**config.mk**
```make
export PLATFORM = ihp-sg13g2
export DESIGN_NAME = baby_ram_bridge
export DESIGN_NICKNAME = d
export VERILOG_FILES = /design/src/rtl/baby_bridge_pkg.sv /design/src/rtl/baby_word_shifter.sv /design/src/rtl/baby_ram_bridge.sv
export SDC_FILE = /design/constraint.sdc
export NUM_CORES = 1
export LEC_CHECK = 0
export BUFFER_PORTS_ARGS = -buffer_cell sg13g2_buf_4
export CORE_MARGIN = 22
export CORE_UTILIZATION = 36
export CTS_CLUSTER_DIAMETER = 150
export DETAILED_ROUTE_END_ITERATION = 7
export GPL_TIMING_DRIVEN = 0
export SLEW_MARGIN = 20
export SYNTH_ARGS = -nofsm -noshare
export SYNTH_HDL_FRONTEND = slang
export SYNTH_SLANG_ARGS = --single-unit
```
**constraint.sdc**
```tcl
create_clock -name clock -period 1.5 [get_ports clock]
set_input_delay 0.225 -clock clock [delete_from_list [all_inputs] [get_ports clock]]
set_output_delay 0.225 -clock clock [all_outputs]
set_load 0.02 [all_outputs]
```
**src/rtl/baby_bridge_pkg.sv**
```systemverilog
// ---------------------------------------------------------------------------
// baby_bridge_pkg
// Shared definitions for the Manchester Baby RAM bridge:
//   - bridge_state_e : transfer FSM states
//   - BYTES_PER_WORD : external bytes per CPU word
//   - CMD_RW_BIT / CMD_ADDR_LSB / CMD_ADDR_W : command byte layout
//   - TMO_W          : width of the per-byte handshake timeout counter
//   - build_cmd()    : assembles the command byte {rw, 2'b00, addr[4:0]}
// ---------------------------------------------------------------------------
package baby_bridge_pkg;

    typedef enum logic [2:0] {
        IDLE    = 3'd0,
        CMD     = 3'd1,
        WR_BYTE = 3'd2,
        TURN    = 3'd3,
        RD_BYTE = 3'd4,
        DONE    = 3'd5
    } bridge_state_e;

    localparam int BYTES_PER_WORD = 4;
    localparam int CMD_W          = 8;
    localparam int CMD_RW_BIT     = 7;
    localparam int CMD_ADDR_LSB   = 0;
    localparam int CMD_ADDR_W     = 5;
    localparam int TMO_W          = 8;

    // Command byte: bit 7 = rw (1 = write), bits 6:5 reserved zero,
    // bits 4:0 = word address.
    function automatic logic [CMD_W-1:0] build_cmd(
        input logic                  rw,
        input logic [CMD_ADDR_W-1:0] addr
    );
        logic [CMD_W-1:0] cmd;
        cmd                                = '0;
        cmd[CMD_RW_BIT]                    = rw;
        cmd[CMD_ADDR_LSB +: CMD_ADDR_W]    = addr;
        return cmd;
    endfunction

endpackage

```
**src/rtl/baby_word_shifter.sv**
```systemverilog
// ---------------------------------------------------------------------------
// baby_word_shifter
// One CPU word held as a set of byte lanes. Used by the bridge both to
// serialise write data onto the byte bus and to assemble read data.
//
// Ports:
//   clock      in   system clock, rising edge
//   reset_n_i  in   asynchronous active-low reset, clears the word
//   load_en    in   parallel load of load_word (has priority over insert)
//   load_word  in   WORD_W word to load
//   ins_en     in   write ins_byte into lane idx
//   idx        in   lane index for both select and insert
//   ins_byte   in   byte to insert
//   sel_byte   out  lane idx of the stored word
//   word_ins   out  stored word with ins_byte merged into lane idx when
//                   ins_en is high, i.e. the value the register takes next;
//                   lets the caller capture a complete word on the same edge
//                   as the final byte arrives
// ---------------------------------------------------------------------------
module baby_word_shifter #(
    parameter int WORD_W = 32,
    parameter int BYTE_W = 8,
    parameter int IDX_W  = 2
) (
    input  logic              clock,
    input  logic              reset_n_i,
    input  logic              load_en,
    input  logic [WORD_W-1:0] load_word,
    input  logic              ins_en,
    input  logic [IDX_W-1:0]  idx,
    input  logic [BYTE_W-1:0] ins_byte,
    output logic [BYTE_W-1:0] sel_byte,
    output logic [WORD_W-1:0] word_ins
);

    localparam int NUM_LANES = WORD_W / BYTE_W;

    logic [WORD_W-1:0] word_reg;
    logic [BYTE_W-1:0] lane [NUM_LANES];

    generate
        for (genvar gi = 0; gi < NUM_LANES; gi++) begin : g_lane
            localparam logic [IDX_W-1:0] LANE_IDX = IDX_W'(gi);

            assign lane[gi] = word_reg[gi*BYTE_W +: BYTE_W];

            assign word_ins[gi*BYTE_W +: BYTE_W] =
                (ins_en && (idx == LANE_IDX)) ? ins_byte
                                              : word_reg[gi*BYTE_W +: BYTE_W];
        end
    endgenerate

    assign sel_byte = lane[idx];

    always_ff @(posedge clock or negedge reset_n_i) begin
        if (!reset_n_i) begin
            word_reg <= '0;
        end else if (load_en) begin
            word_reg <= load_word;
        end else if (ins_en) begin
            word_reg <= word_ins;
        end
    end

endmodule

```
**src/rtl/baby_ram_bridge.sv**
```systemverilog
// ---------------------------------------------------------------------------
// baby_ram_bridge
// Acts as the Manchester Baby core's store. Each 32-bit word access from
// the core becomes a byte-serial transaction on an 8-bit external bus:
//   write: command byte, then four data bytes LSB first
//   read : command byte, one bus-turnaround cycle, then four bytes in
// The core is stalled until cpu_ready_o pulses. A per-byte handshake
// timeout ends a stuck transfer and raises a sticky err_o.
//
// Ports:
//   clock        in   system clock, rising edge
//   reset_n_i    in   asynchronous active-low reset
//   cpu_req_i    in   access request (level, sampled only in IDLE)
//   cpu_rw_en_i  in   0 = read, 1 = write
//   cpu_addr_i   in   word address
//   cpu_data_i   in   write data
//   cpu_data_o   out  read data, held until the next read completes
//   cpu_ready_o  out  one-cycle completion pulse
//   ext_data_o   out  byte driven to external memory
//   ext_oe_o     out  bridge drives the shared bus pins
//   ext_valid_o  out  ext_data_o carries a valid byte
//   ext_ready_i  in   external side accepts ext_data_o this cycle
//   ext_data_i   in   byte from external memory
//   ext_valid_i  in   ext_data_i valid this cycle (always accepted)
//   err_o        out  sticky timeout flag, cleared only by reset
// ---------------------------------------------------------------------------
module baby_ram_bridge
    import baby_bridge_pkg::*;
#(
    parameter int ADDR_W         = 5,
    parameter int WORD_W         = 32,
    parameter int BYTE_W         = 8,
    parameter int TIMEOUT_CYCLES = 255
) (
    input  logic              clock,
    input  logic              reset_n_i,
    input  logic              cpu_req_i,
    input  logic              cpu_rw_en_i,
    input  logic [ADDR_W-1:0] cpu_addr_i,
    input  logic [WORD_W-1:0] cpu_data_i,
    output logic [WORD_W-1:0] cpu_data_o,
    output logic              cpu_ready_o,
    output logic [BYTE_W-1:0] ext_data_o,
    output logic              ext_oe_o,
    output logic              ext_valid_o,
    input  logic              ext_ready_i,
    input  logic [BYTE_W-1:0] ext_data_i,
    input  logic              ext_valid_i,
    output logic              err_o
);

    localparam int                IDX_W     = $clog2(BYTES_PER_WORD);
    localparam logic [IDX_W-1:0]  LAST_IDX  = IDX_W'(BYTES_PER_WORD - 1);
    localparam logic [TMO_W-1:0]  TMO_LIMIT = TMO_W'(TIMEOUT_CYCLES);

    // ------------------------------------------------------------------
    // State and datapath registers
    // ------------------------------------------------------------------
    bridge_state_e     state_reg, state_next;
    logic [IDX_W-1:0]  idx_reg,   idx_next;
    logic [TMO_W-1:0]  tmo_reg,   tmo_next;
    logic              rw_reg,    rw_next;
    logic [ADDR_W-1:0] addr_reg,  addr_next;
    logic [WORD_W-1:0] rdata_reg, rdata_next;
    logic              err_reg,   err_next;

    // Shifter control / results
    logic              sh_load;
    logic              sh_ins;
    logic [BYTE_W-1:0] sh_sel_byte;
    logic [WORD_W-1:0] sh_word_ins;

    logic [BYTE_W-1:0] cmd_byte;
    logic [TMO_W-1:0]  tmo_inc;
    logic              tmo_hit;
    logic              tmo_abort;

    assign cmd_byte = BYTE_W'(build_cmd(rw_reg, CMD_ADDR_W'(addr_reg)));

    // The counter counts cycles spent waiting; the cycle in which it would
    // reach the limit is the last one tolerated.
    assign tmo_inc  = tmo_reg + 1'b1;
    assign tmo_hit  = (tmo_inc == TMO_LIMIT);

    // ------------------------------------------------------------------
    // Word register: holds write data for serialisation and collects
    // read bytes.
    // ------------------------------------------------------------------
    baby_word_shifter #(
        .WORD_W (WORD_W),
        .BYTE_W (BYTE_W),
        .IDX_W  (IDX_W)
    ) u_shifter (
        .clock     (clock),
        .reset_n_i (reset_n_i),
        .load_en   (sh_load),
        .load_word (cpu_data_i),
        .ins_en    (sh_ins),
        .idx       (idx_reg),
        .ins_byte  (ext_data_i),
        .sel_byte  (sh_sel_byte),
        .word_ins  (sh_word_ins)
    );

    // ------------------------------------------------------------------
    // State register
    // ------------------------------------------------------------------
    always_ff @(posedge clock or negedge reset_n_i) begin
        if (!reset_n_i) begin
            state_reg <= IDLE;
            idx_reg   <= '0;
            tmo_reg   <= '0;
            rw_reg    <= 1'b0;
            addr_reg  <= '0;
            rdata_reg <= '0;
            err_reg   <= 1'b0;
        end else begin
            state_reg <= state_next;
            idx_reg   <= idx_next;
            tmo_reg   <= tmo_next;
            rw_reg    <= rw_next;
            addr_reg  <= addr_next;
            rdata_reg <= rdata_next;
            err_reg   <= err_next;
        end
    end

    // ------------------------------------------------------------------
    // Next-state and output logic
    // ------------------------------------------------------------------
    always_comb begin
        state_next  = state_reg;
        idx_next    = idx_reg;
        tmo_next    = tmo_reg;
        rw_next     = rw_reg;
        addr_next   = addr_reg;
        rdata_next  = rdata_reg;
        err_next    = err_reg;
        sh_load     = 1'b0;
        sh_ins      = 1'b0;
        tmo_abort   = 1'b0;
        ext_oe_o    = 1'b0;
        ext_valid_o = 1'b0;
        ext_data_o  = '0;
        cpu_ready_o = 1'b0;

        case (state_reg)
            IDLE: begin
                if (cpu_req_i) begin
                    rw_next    = cpu_rw_en_i;
                    addr_next  = cpu_addr_i;
                    sh_load    = 1'b1;
                    idx_next   = '0;
                    tmo_next   = '0;
                    state_next = CMD;
                end
            end

            CMD: begin
                ext_oe_o    = 1'b1;
                ext_valid_o = 1'b1;
                ext_data_o  = cmd_byte;
                // A handshake in the same cycle as the timeout wins.
                if (ext_ready_i) begin
                    tmo_next   = '0;
                    state_next = rw_reg ? WR_BYTE : TURN;
                end else if (tmo_hit) begin
                    tmo_abort = 1'b1;
                end else begin
                    tmo_next = tmo_inc;
                end
            end

            WR_BYTE: begin
                ext_oe_o    = 1'b1;
                ext_valid_o = 1'b1;
                ext_data_o  = sh_sel_byte;
                if (ext_ready_i) begin
                    tmo_next = '0;
                    if (idx_reg == LAST_IDX) begin
                        state_next = DONE;
                    end else begin
                        idx_next = idx_reg + 1'b1;
                    end
                end else if (tmo_hit) begin
                    tmo_abort = 1'b1;
                end else begin
                    tmo_next = tmo_inc;
                end
            end

            TURN: begin
                // Neither side drives the bus this cycle; ext_valid_i is
                // deliberately ignored here.
                state_next = RD_BYTE;
            end

            RD_BYTE: begin
                if (ext_valid_i) begin
                    sh_ins   = 1'b1;
                    tmo_next = '0;
                    if (idx_reg == LAST_IDX) begin
                        // Capture the full word including the byte arriving
                        // on this edge.
                        rdata_next = sh_word_ins;
                        state_next = DONE;
                    end else begin
                        idx_next = idx_reg + 1'b1;
                    end
                end else if (tmo_hit) begin
                    tmo_abort = 1'b1;
                end else begin
                    tmo_next = tmo_inc;
                end
            end

            DONE: begin
                cpu_ready_o = 1'b1;
                idx_next    = '0;
                tmo_next    = '0;
                state_next  = IDLE;
            end

            default: begin
                state_next = IDLE;
            end
        endcase

        // A stuck handshake ends the transfer with an error; a read that
        // never finished returns zero rather than a partial word.
        if (tmo_abort) begin
            state_next = DONE;
            err_next   = 1'b1;
            tmo_next   = '0;
            if (!rw_reg) begin
                rdata_next = '0;
            end
        end
    end

    assign cpu_data_o = rdata_reg;
    assign err_o      = err_reg;

endmodule

```
**ihp-sg13g2_excerpts/config.mk**
```make
# Excerpt of ihp-sg13g2/config.mk
# The design's config.mk overrides what is set with ?=.
export DONT_USE_CELLS += \
sg13g2_lgcp_1 \
sg13g2_sighold \
sg13g2_slgcp_1 \
sg13g2_dfrbp_2
export IO_PLACER_V ?= Metal2
export IO_PLACER_H ?= Metal3
export CORE_MARGIN ?= 17.5
export PLACE_DENSITY ?= 0.65
export MIN_ROUTING_LAYER    ?= Metal2
export MAX_ROUTING_LAYER    ?= Metal5
```
**ihp-sg13g2_excerpts/tech.lef**
```lef
# Excerpt of ihp-sg13g2/lef/sg13g2_tech.lef
LAYER Metal2
  TYPE ROUTING ;
  DIRECTION VERTICAL ;
  PITCH 0.48 ;
  WIDTH 0.20 ;
END Metal2
LAYER Metal3
  TYPE ROUTING ;
  DIRECTION HORIZONTAL ;
  PITCH 0.42 ;
  WIDTH 0.20 ;
END Metal3
LAYER Metal4
  TYPE ROUTING ;
  DIRECTION VERTICAL ;
  PITCH 0.48 ;
  WIDTH 0.20 ;
END Metal4
LAYER Metal5
  TYPE ROUTING ;
  DIRECTION HORIZONTAL ;
  PITCH 0.42 ;
  WIDTH 0.20 ;
END Metal5
# Excerpt of ihp-sg13g2/lef/sg13g2_stdcell.lef
SITE CoreSite
  CLASS CORE ;
  SIZE 0.48 BY 3.78 ;
END CoreSite
```
**ihp-sg13g2_excerpts/setRC.tcl**
```tcl
# Excerpt of ihp-sg13g2/setRC.tcl
# kohm/um and pF/um, for estimates until the routed wires are extracted.
set_layer_rc -layer Metal2 -resistance 2.53519E-03 -capacitance 1.69121E-04
set_layer_rc -layer Metal3 -resistance 1.54329E-03 -capacitance 1.82832E-04
set_layer_rc -layer Metal4 -resistance 6.31424E-04 -capacitance 1.66454E-04
set_layer_rc -layer Metal5 -resistance 6.84051E-04 -capacitance 8.57431E-05
set_wire_rc -signal -resistance 2.07259E-03 -capacitance 1.73072E-04
set_wire_rc -clock -resistance 2.48603E-03 -capacitance 1.44812E-04
```
**ihp-sg13g2_excerpts/cells.lib**
```liberty
/* Parts of the Liberty data used for synthesis and timing (excerpt, values as in the source). It
   holds, for a selection of cell families, the type with the most instances after synthesis. Some
   cells of the worst setup path after layout are included. Delay tables are given for some arcs of
   that path, cut to the rows and columns near its slews and loads. Everything else is left out. */
/* ihp-sg13g2/lib/sg13g2_stdcell_typ_1p20V_25C.lib */
library (sg13g2_stdcell_typ_1p20V_25C) {
  delay_model : table_lookup;
  capacitive_load_unit (1,pf);
  leakage_power_unit : "1pW";
  time_unit : "1ns";
  voltage_unit : "1V";
  nom_temperature : 25;
  nom_voltage : 1.2;
  operating_conditions (sg13g2_stdcell_typ_1p20V_25C) {
    process : 1;
    temperature : 25;
    voltage : 1.2;
  }
  lu_table_template (TIMING_DELAY_7x7ds1) {
    variable_1 : input_net_transition;
    variable_2 : total_output_net_capacitance;
  }
  cell (sg13g2_a22oi_1) {
    area : 10.8486;
    cell_leakage_power : 138.865;
    pin (Y) {
      direction : "output";
      function : "!((A1*A2)+(B1*B2))";
      max_capacitance : 0.3;
    }
    pin (A1) {
      direction : "input";
      capacitance : 0.00310361;
    }
    pin (A2) {
      direction : "input";
      capacitance : 0.00309569;
    }
    pin (B1) {
      direction : "input";
      capacitance : 0.00303787;
    }
    pin (B2) {
      direction : "input";
      capacitance : 0.00301539;
    }
  }
  cell (sg13g2_buf_1) {
    area : 7.2576;
    pin (X) {
      direction : "output";
      function : "A";
      max_capacitance : 0.3;
      timing () {
        related_pin : "A";
        timing_sense : positive_unate;
        timing_type : combinational;
        cell_rise (TIMING_DELAY_7x7ds1) {
          index_1 ("0.0186, 0.0966");
          index_2 ("0.001, 0.0234, 0.039, 0.0648");
          values ( \
            "0.0497009, 0.115315, 0.158891, 0.230819", \
            "0.0829743, 0.149228, 0.192875, 0.26469" \
          );
        }
      }
    }
    pin (A) {
      direction : "input";
      capacitance : 0.00226339;
    }
  }
  cell (sg13g2_dfrbpq_1) {
    area : 48.9888;
    cell_leakage_power : 510.516;
    pin (Q) {
      direction : "output";
      function : "IQ";
      max_capacitance : 0.3;
      timing () {
        related_pin : "CLK";
        timing_sense : non_unate;
        timing_type : rising_edge;
        cell_fall (TIMING_DELAY_7x7ds1) {
          index_1 ("0.0186, 0.0966, 0.174");
          index_2 ("0.001, 0.0234");
          values ( \
            "0.154285, 0.209118", \
            "0.191894, 0.246853", \
            "0.217177, 0.272107" \
          );
        }
      }
    }
    pin (CLK) {
      direction : "input";
      capacitance : 0.00276968;
    }
    pin (D) {
      direction : "input";
      capacitance : 0.00141962;
    }
    pin (RESET_B) {
      direction : "input";
      capacitance : 0.00508666;
    }
    ff (IQ,IQN) {
      clear : "RESET_B'";
      clocked_on : "CLK";
      next_state : "D";
    }
  }
  cell (sg13g2_nand2_1) {
    area : 7.2576;
    cell_leakage_power : 81.2456;
    pin (Y) {
      direction : "output";
      function : "!(A*B)";
      max_capacitance : 0.3;
      timing () {
        related_pin : "A";
        timing_sense : negative_unate;
        timing_type : combinational;
        cell_rise (TIMING_DELAY_7x7ds1) {
          index_1 ("0.0186, 0.0966");
          index_2 ("0.001, 0.0234");
          values ( \
            "0.022718, 0.0868603", \
            "0.0437056, 0.129513" \
          );
        }
      }
    }
    pin (A) {
      direction : "input";
      capacitance : 0.00288593;
    }
    pin (B) {
      direction : "input";
      capacitance : 0.00297812;
    }
  }
  cell (sg13g2_nor2b_1) {
    area : 9.072;
    cell_leakage_power : 130.258;
    pin (Y) {
      direction : "output";
      function : "!(A+!B_N)";
      max_capacitance : 0.3;
    }
    pin (A) {
      direction : "input";
      capacitance : 0.00292348;
    }
    pin (B_N) {
      direction : "input";
      capacitance : 0.00226593;
    }
  }
  cell (sg13g2_nor4_1) {
    area : 10.8864;
    pin (Y) {
      direction : "output";
      function : "!(A+B+C+D)";
      max_capacitance : 0.3;
      timing () {
        related_pin : "A";
        timing_sense : negative_unate;
        timing_type : combinational;
        cell_rise (TIMING_DELAY_7x7ds1) {
          index_1 ("0.0186, 0.0966");
          index_2 ("0.001, 0.0234");
          values ( \
            "0.11587, 0.382602", \
            "0.141161, 0.408673" \
          );
        }
      }
    }
    pin (A) {
      direction : "input";
      capacitance : 0.00298675;
    }
    pin (B) {
      direction : "input";
      capacitance : 0.003003;
    }
    pin (C) {
      direction : "input";
      capacitance : 0.00297233;
    }
    pin (D) {
      direction : "input";
      capacitance : 0.00283259;
    }
  }
}
```
==> Word level (Yosys, flattened, before mapping) <==
Cells that the tools add are included.
Widths: inputs -> output; s select.
{ "totals": {"regBits": 84, "latchBits": 0, "rom_bits": 0, "elab_cells": 86, "out_inout_bits": 44, "mem_count": 0, "ramBits": 0, "inputBits": 51} }
{ "classes": {"muxes": 44, "n_div": 0, "bitwise": 1, "multipliers": 0, "n_eq_ne": 16, "reduce_logical": 14, "n_addsub": 2, "n_lt_le_gt_ge": 1, "shifts": 0} }
{ "ops": {"columns": ["op", "n"], "rows": [
  ["$mux 32", 7],
  ["$mux 8", 11],
  ["$pmux 8 s4", 1],
  ["$mux 3", 6],
  ["$bmux 8 s2", 1],
  ["$pmux 8 s2", 1],
  ["$pmux 3 s5", 1],
  ["$ne 3x3->1 const B", 4],
  ["$mux 1", 10],
  ["$add 8x1->8 const B", 1],
  ["$eq 8x8->1 const B", 1],
  ["$mux 2", 4],
  ["$pmux 2 s4", 1],
  ["$reduce_and 4->1", 2],
  ["$eq 3x2->1 const B", 2],
  ["$eq 3x3->1 const B", 2],
  ["$ne 2x2->1 const B", 3],
  ["$reduce_bool 5->1", 1],
  ["$eq 2x2->1 const B", 2],
  ["$logic_and 1x1->1", 4],
  ["$reduce_and 2->1", 2],
  ["$reduce_bool 4->1", 1],
  ["$eq 3x1->1 const B", 1],
  ["$ge 3x3->1 const B", 1],
  ["8 further kinds", 8]
]} }

==> Logic depth before layout (Yosys ltp) <==
{ "depth": {"depth_word": 9, "mapped_depth": 8, "ltp_nobuf": 5} }

==> Hierarchy <==
From an unflattened synthesis, not the netlist that was laid out.
{ "unflattened": {"hier_cells": 439, "hier_area_um2": 8287.5} }
{ "modules_own_cells": {"columns": ["module", "n_inst", "cells_each", "area_per_inst_um2", "seq_area_each_um2"], "rows": [
  ["baby_ram_bridge", 1, 277, 4876.7, 2547.4],
  ["baby_word_shifter", 1, 162, 3410.8, 1567.6]
]} }

==> Least setup slack after synthesis <==
OpenSTA, ideal clock, no wires.
{ "synth_path": {"path_type": "register to output", "startpoint": "reg idx_reg[0]", "endpoint": "out ext_data_o[1]", "path_buffers": 2, "required_time_ps": 1275, "arrival_time_ps": 924, "setup_slack_ps": 351, "stages_incl_launch_ff": 6, "path_cell_list": "dfrbpq_1 -> buf_4 -> buf_1 -> mux4_1 -> a22oi_1 -> nor2_1"} }
{ "synth_via": {"elab_chain_cells": 5} }
{ "synth_rtl": {"columns": ["item", "line", "rtl"], "rows": [
  ["from (decl)", "baby_ram_bridge.sv:60", "logic [IDX_W-1:0] idx_reg, idx_next;"],
  ["from (signal assigned)", "baby_ram_bridge.sv:119", "idx_reg <= idx_next;"],
  ["$not 2->3 (implied by the code)", "baby_word_shifter.sv:53", "assign sel_byte = lane[idx];"],
  ["$bmux 8 s2", "baby_word_shifter.sv:53", null],
  ["$mux 8 (implied by the code) (2 in series)", "baby_word_shifter.sv:53", null],
  ["$pmux 8 s2", "baby_ram_bridge.sv:147", "case (state_reg)"],
  ["to (decl)", "baby_ram_bridge.sv:43", "output logic [BYTE_W-1:0] ext_data_o,"]
]} }
No other way between the ends. The select of a mux whose other input is x is not followed.

==> Worst setup path after layout <==
{ "layout_path": {"startpoint": "reg state_reg[0]", "endpoint": "reg u_shifter.word_reg[20]"} }
{ "layout_via": {"elab_chain_cells": 6, "elab_cells_between_ends": 9, "cone_classes": "eq/ne: 1; mux: 5; reduce/logical: 3"} }
{ "layout_rtl": {"columns": ["item", "line", "rtl"], "rows": [
  ["from (decl)", "baby_ram_bridge.sv:59", "bridge_state_e state_reg, state_next;"],
  ["from (signal assigned)", "baby_ram_bridge.sv:118", "state_reg <= state_next;"],
  ["$eq 3x3->1", "baby_ram_bridge.sv:147", null],
  ["$mux 1", "baby_ram_bridge.sv:147", null],
  ["$logic_and 1x1->1", "baby_word_shifter.sv:48", "(ins_en && (idx == LANE_IDX)) ? ins_byte"],
  ["$mux 8", "baby_word_shifter.sv:48", null],
  ["$mux 32", "baby_word_shifter.sv:60", "end else if (ins_en) begin"],
  ["$mux 32", "baby_word_shifter.sv:58", "end else if (load_en) begin"],
  ["to (signal assigned)", "baby_word_shifter.sv:59", "word_reg <= load_word;"],
  ["to (signal assigned)", "baby_word_shifter.sv:61", "word_reg <= word_ins;"],
  ["to (decl)", "baby_word_shifter.sv:38", "logic [WORD_W-1:0] word_reg;"]
]} }
Parallel ways exist; a longest one is shown, timed or not. The select of a mux whose other input is x is not followed.
A chain may end at the register's enable or synchronous reset.

==> Cells and area after synthesis, for the excerpt's cell types <==
{ "synth_cells_by_type": {"columns": ["cell", "n", "area_um2"], "rows": [
  ["dfrbpq_1", 84, 4115.1],
  ["a22oi_1", 43, 466.5],
  ["nand2_1", 43, 312.1],
  ["nor2b_1", 36, 326.6],
  ["buf_1", 9, 65.3],
  ["nor4_1", 3, 32.7],
  ["types not in the excerpt (26)", 222, 2489.4],
  ["total", 440, 7807.6]
]} }

==> Cell delays on the worst setup path of the routed design <==
Extracted parasitics: loads include the wires, and delays are computed at the effective capacitance, not at the whole load.
{ "layout_path_start": {"path_type": "register to register", "launch_clk_at_ns": 0.2962} }
{ "layout_arcs": {"columns": ["cell", "pins", "edges", "wire_delay_in_ns", "in_slew_ns", "output_load_pF", "cell_delay_ns"], "rows": [
  ["dfrbpq_1", "CLK->Q", "rise->fall", 0.0000, 0.0294, 0.0174, 0.1994],
  ["buf_2", "A->X", "fall->fall", 0.0002, 0.0612, 0.0148, 0.0996],
  ["buf_2", "A->X", "fall->fall", 0.0001, 0.0357, 0.0463, 0.1298],
  ["nor4_1", "A->Y", "fall->rise", 0.0005, 0.0814, 0.0063, 0.1990],
  ["buf_2", "A->X", "rise->rise", 0.0001, 0.1647, 0.0316, 0.1629],
  ["buf_1", "A->X", "rise->rise", 0.0005, 0.0766, 0.0207, 0.1325],
  ["buf_1", "A->X", "rise->rise", 0.0001, 0.0922, 0.0471, 0.2132],
  ["a22oi_1", "A2->Y", "rise->fall", 0.0007, 0.1966, 0.0054, 0.1264],
  ["nand2_1", "A->Y", "fall->rise", 0.0000, 0.0795, 0.0038, 0.0492]
]} }
{ "layout_capture": {"arrival_time_ns": 1.6105, "required_time_ns": 1.6734, "setup_slack_ns": 0.0629} }

==> flow_metrics.tcl <==
set metrics [dict create \
    cts_tree "built" \
    drt-initial-drc-count 240 \
    hold_viol 0 \
    path_cells "buf_2, buf_2, nor4_1, buf_2, buf_1, buf_1, a22oi_1, nand2_1" \
    dpl.hpwl_um 15800 \
    grt_util_all_layers_pct 7.42 \
    cts_sinks 84 \
    dr.pass1.iters 4 \
    wl_per_cell_um 32.6 \
    critPathKind "reg -> reg" \
    vias 3869 \
    drc 0 \
    clk_pin_slew_ns 0.03 \
    whs_ns 0.0991 \
    seq_area_um2 4120 \
    tightest_slew_ns 0.360 \
    fin_setup_tns_ns 0 \
    ff2ff_path_depth 8 \
    fin_crit_sh_pct 95.8 \
    cts_root_buf "buf_8" \
    top_level_ports 95 \
    clkLatencyLatePin_ns 0.30 \
    grt_pass1_wl_um 29500 \
    setup_violations 0 \
    violations "max-fanout violations" \
    vias_per_cell 6.32 \
    multi_input_area_um2 3160 \
    worst_path_most_repeated_cell "buf_2" \
    drv_fanout 1 \
    taps 0 \
    drive_above_1_share_pct 33.0 \
    overflow 0 \
    layout_common_cells "buf_4 (99), dfrbpq_1 (83), a22oi_1 (43), nand2_1 (42), a21oi_1 (42)" \
    ant_nets 0 \
    die_w_um 191 \
    slew_headroom_pct 85.6 \
    htreeDepth 4 \
    path_max_fanout 8 \
    cp_slowest_stage_delay_ns 0.21 \
    die_h_um 191 \
    synth_seq_cells 84 \
    grt_pass1_vias 3984 \
    start_util_pct 37.0 \
    maxCapViolCount 0 \
    synthesis.area_um2 7810 \
    synth_nets 491 \
    hold_depth 3 \
    dpl_cell_area_um2 9470 \
    finClkSkew_ns 0.0110 \
    core.rowCount 38 \
    report.power.total_uw 10600 \
    grt_start_max_net_pins 17 \
    synth_cells 440 \
    yosys.cell_types.count 32 \
    critPathLaunchType "flop" \
    design_area_um2 10500 \
    core_area_um2 21100 \
    slowest_stage "buf_1" \
    cts_buffers 17 \
    status "finished with violations" \
    synthTopCellsByArea "dfrbpq_1 (53%), a22oi_1 (6.0%), a21oi_1 (5.0%)" \
    cp-end-kind "flop" \
    power_density_nw_per_um2 1010 \
    hold_class "in -> reg" \
    finalCriticalPeriod_ns 1.44 \
    pre_cts_slack_ns -0.222 \
    die_area_um2 36600 \
    drt-metal2-wl_um 9970 \
    p_leak_uw 0.752 \
    diodes 0 \
    seq_area_frac_synth_pct 52.7 \
    routabilityCongestion 0.574 \
    synth_top_area_share_pct 52.7 \
    fillers 1177 \
    wl_um 20000 \
    port_buffers 94 \
    synth-main-ff-cell "dfrbpq_1" \
    final_common_cell "buf_4" \
    area_delta_synth_final_pct 34.5 \
    critPathArrivalTime_ns 1.61 \
    vdd_drop_max_v 0.0231 \
    synth.avg_cell_area_um2 17.7 \
    fmax_ghz 0.696 \
    layout.nets 653 \
    yosysWarnings 1 \
    fin_ws_ns 0.0629 \
    antenna_found_initial 0 \
    slew_viol_final 0 \
    critical_path_required_ns 1.67 \
    synth_top_cell_by_area "dfrbpq_1" \
    wl_metal4_um 929 \
    cts_max_path_buffers 2 \
    wl_metal3_um 9030 \
]
## cells in the mapped netlist, types with 2 or more instances
cell,instances
nor2b_2,3
or2_1,3
nor2b_1,36
dfrbpq_1,84
a21oi_1,43
o21ai_1,31
nor2_1,20
mux4_1,8
inv_1,26
nor4_1,3
buf_8,2
buf_4,4
nor4_2,2
nand3_1,6
buf_1,9
a22oi_1,43
nand3b_1,3
mux2_1,7
nor2_2,31
buf_2,14
nand2b_1,2
buf_16,3
a21o_1,3
nand2_1,43
nand4_1,3
a221oi_1,2
## report_power, final
part	switching (µW)	internal [µW]
Clock	751	1620
Combinational	1680	1740
Sequential	436	4380
## timing repair
item	in CTS	in global routing
gates cloned	0	0
resized for setup	27	15
hold buffers	0	0
setup buffers	4	5
setup endpoints to repair	56	70
pin swaps	4	4
## critical path, delay by kind of cell (launching register included)
family                 cells  cell delay, ns
AO/OA/AOI/OAI              1            0.13
buffers and inverters      5            0.73
flip-flops                 1            0.20
AND/OR/NAND/NOR            2            0.25
## area by class of cell
cell class | instances | area share, %
buffer | 31 | 4.16
clock buffer | 17 | 7.13
clock inverter | 12 | 0.622
timing repair buffer | 144 | 17.5
inverter | 26 | 1.35
sequential | 84 | 39.2
multi-input combinational | 298 | 30.0
## cell families after synthesis
kind of cell	share of synthesized area, %
mux	5.53
flops	52.7
simple gates	19.0
compound gates	15.4
buf+inv	7.37
## worst paths after layout
check,startpoint,slack (ns),end
max in group asynchronous,reset_n_i,0.61,u_shifter.word_reg[4]
min reg2reg,err_o,0.28,err_o
max,state_reg[0],0.06,u_shifter.word_reg[20]
max reg2reg,state_reg[0],0.06,u_shifter.word_reg[20]
min,cpu_rw_en_i,0.1,rw_reg
min in group asynchronous,reset_n_i,0.28,tmo_reg[7]
## metal layers
| metal | up-vias | track usage, % | share of wire (%) |
|---|---|---|---|
| Metal2 | 1790 | 18.3 | 50 |
| Metal3 | 134 | 12.0 | 45 |
| Metal5 | - | 0 | 0.12 |
| Metal4 | 5 | 0.160 | 4.7 |
| Metal1 | 1940 | - | - |
## stage by stage
stage	instances	utilization, %
after detailed placement	575	44.9
after global routing	612	49.8
after global placement	534	43.5
after floorplan	440	-
final	612	49.8
after CTS	608	49.4
Note: power is estimated with default switching activity, not from simulation.
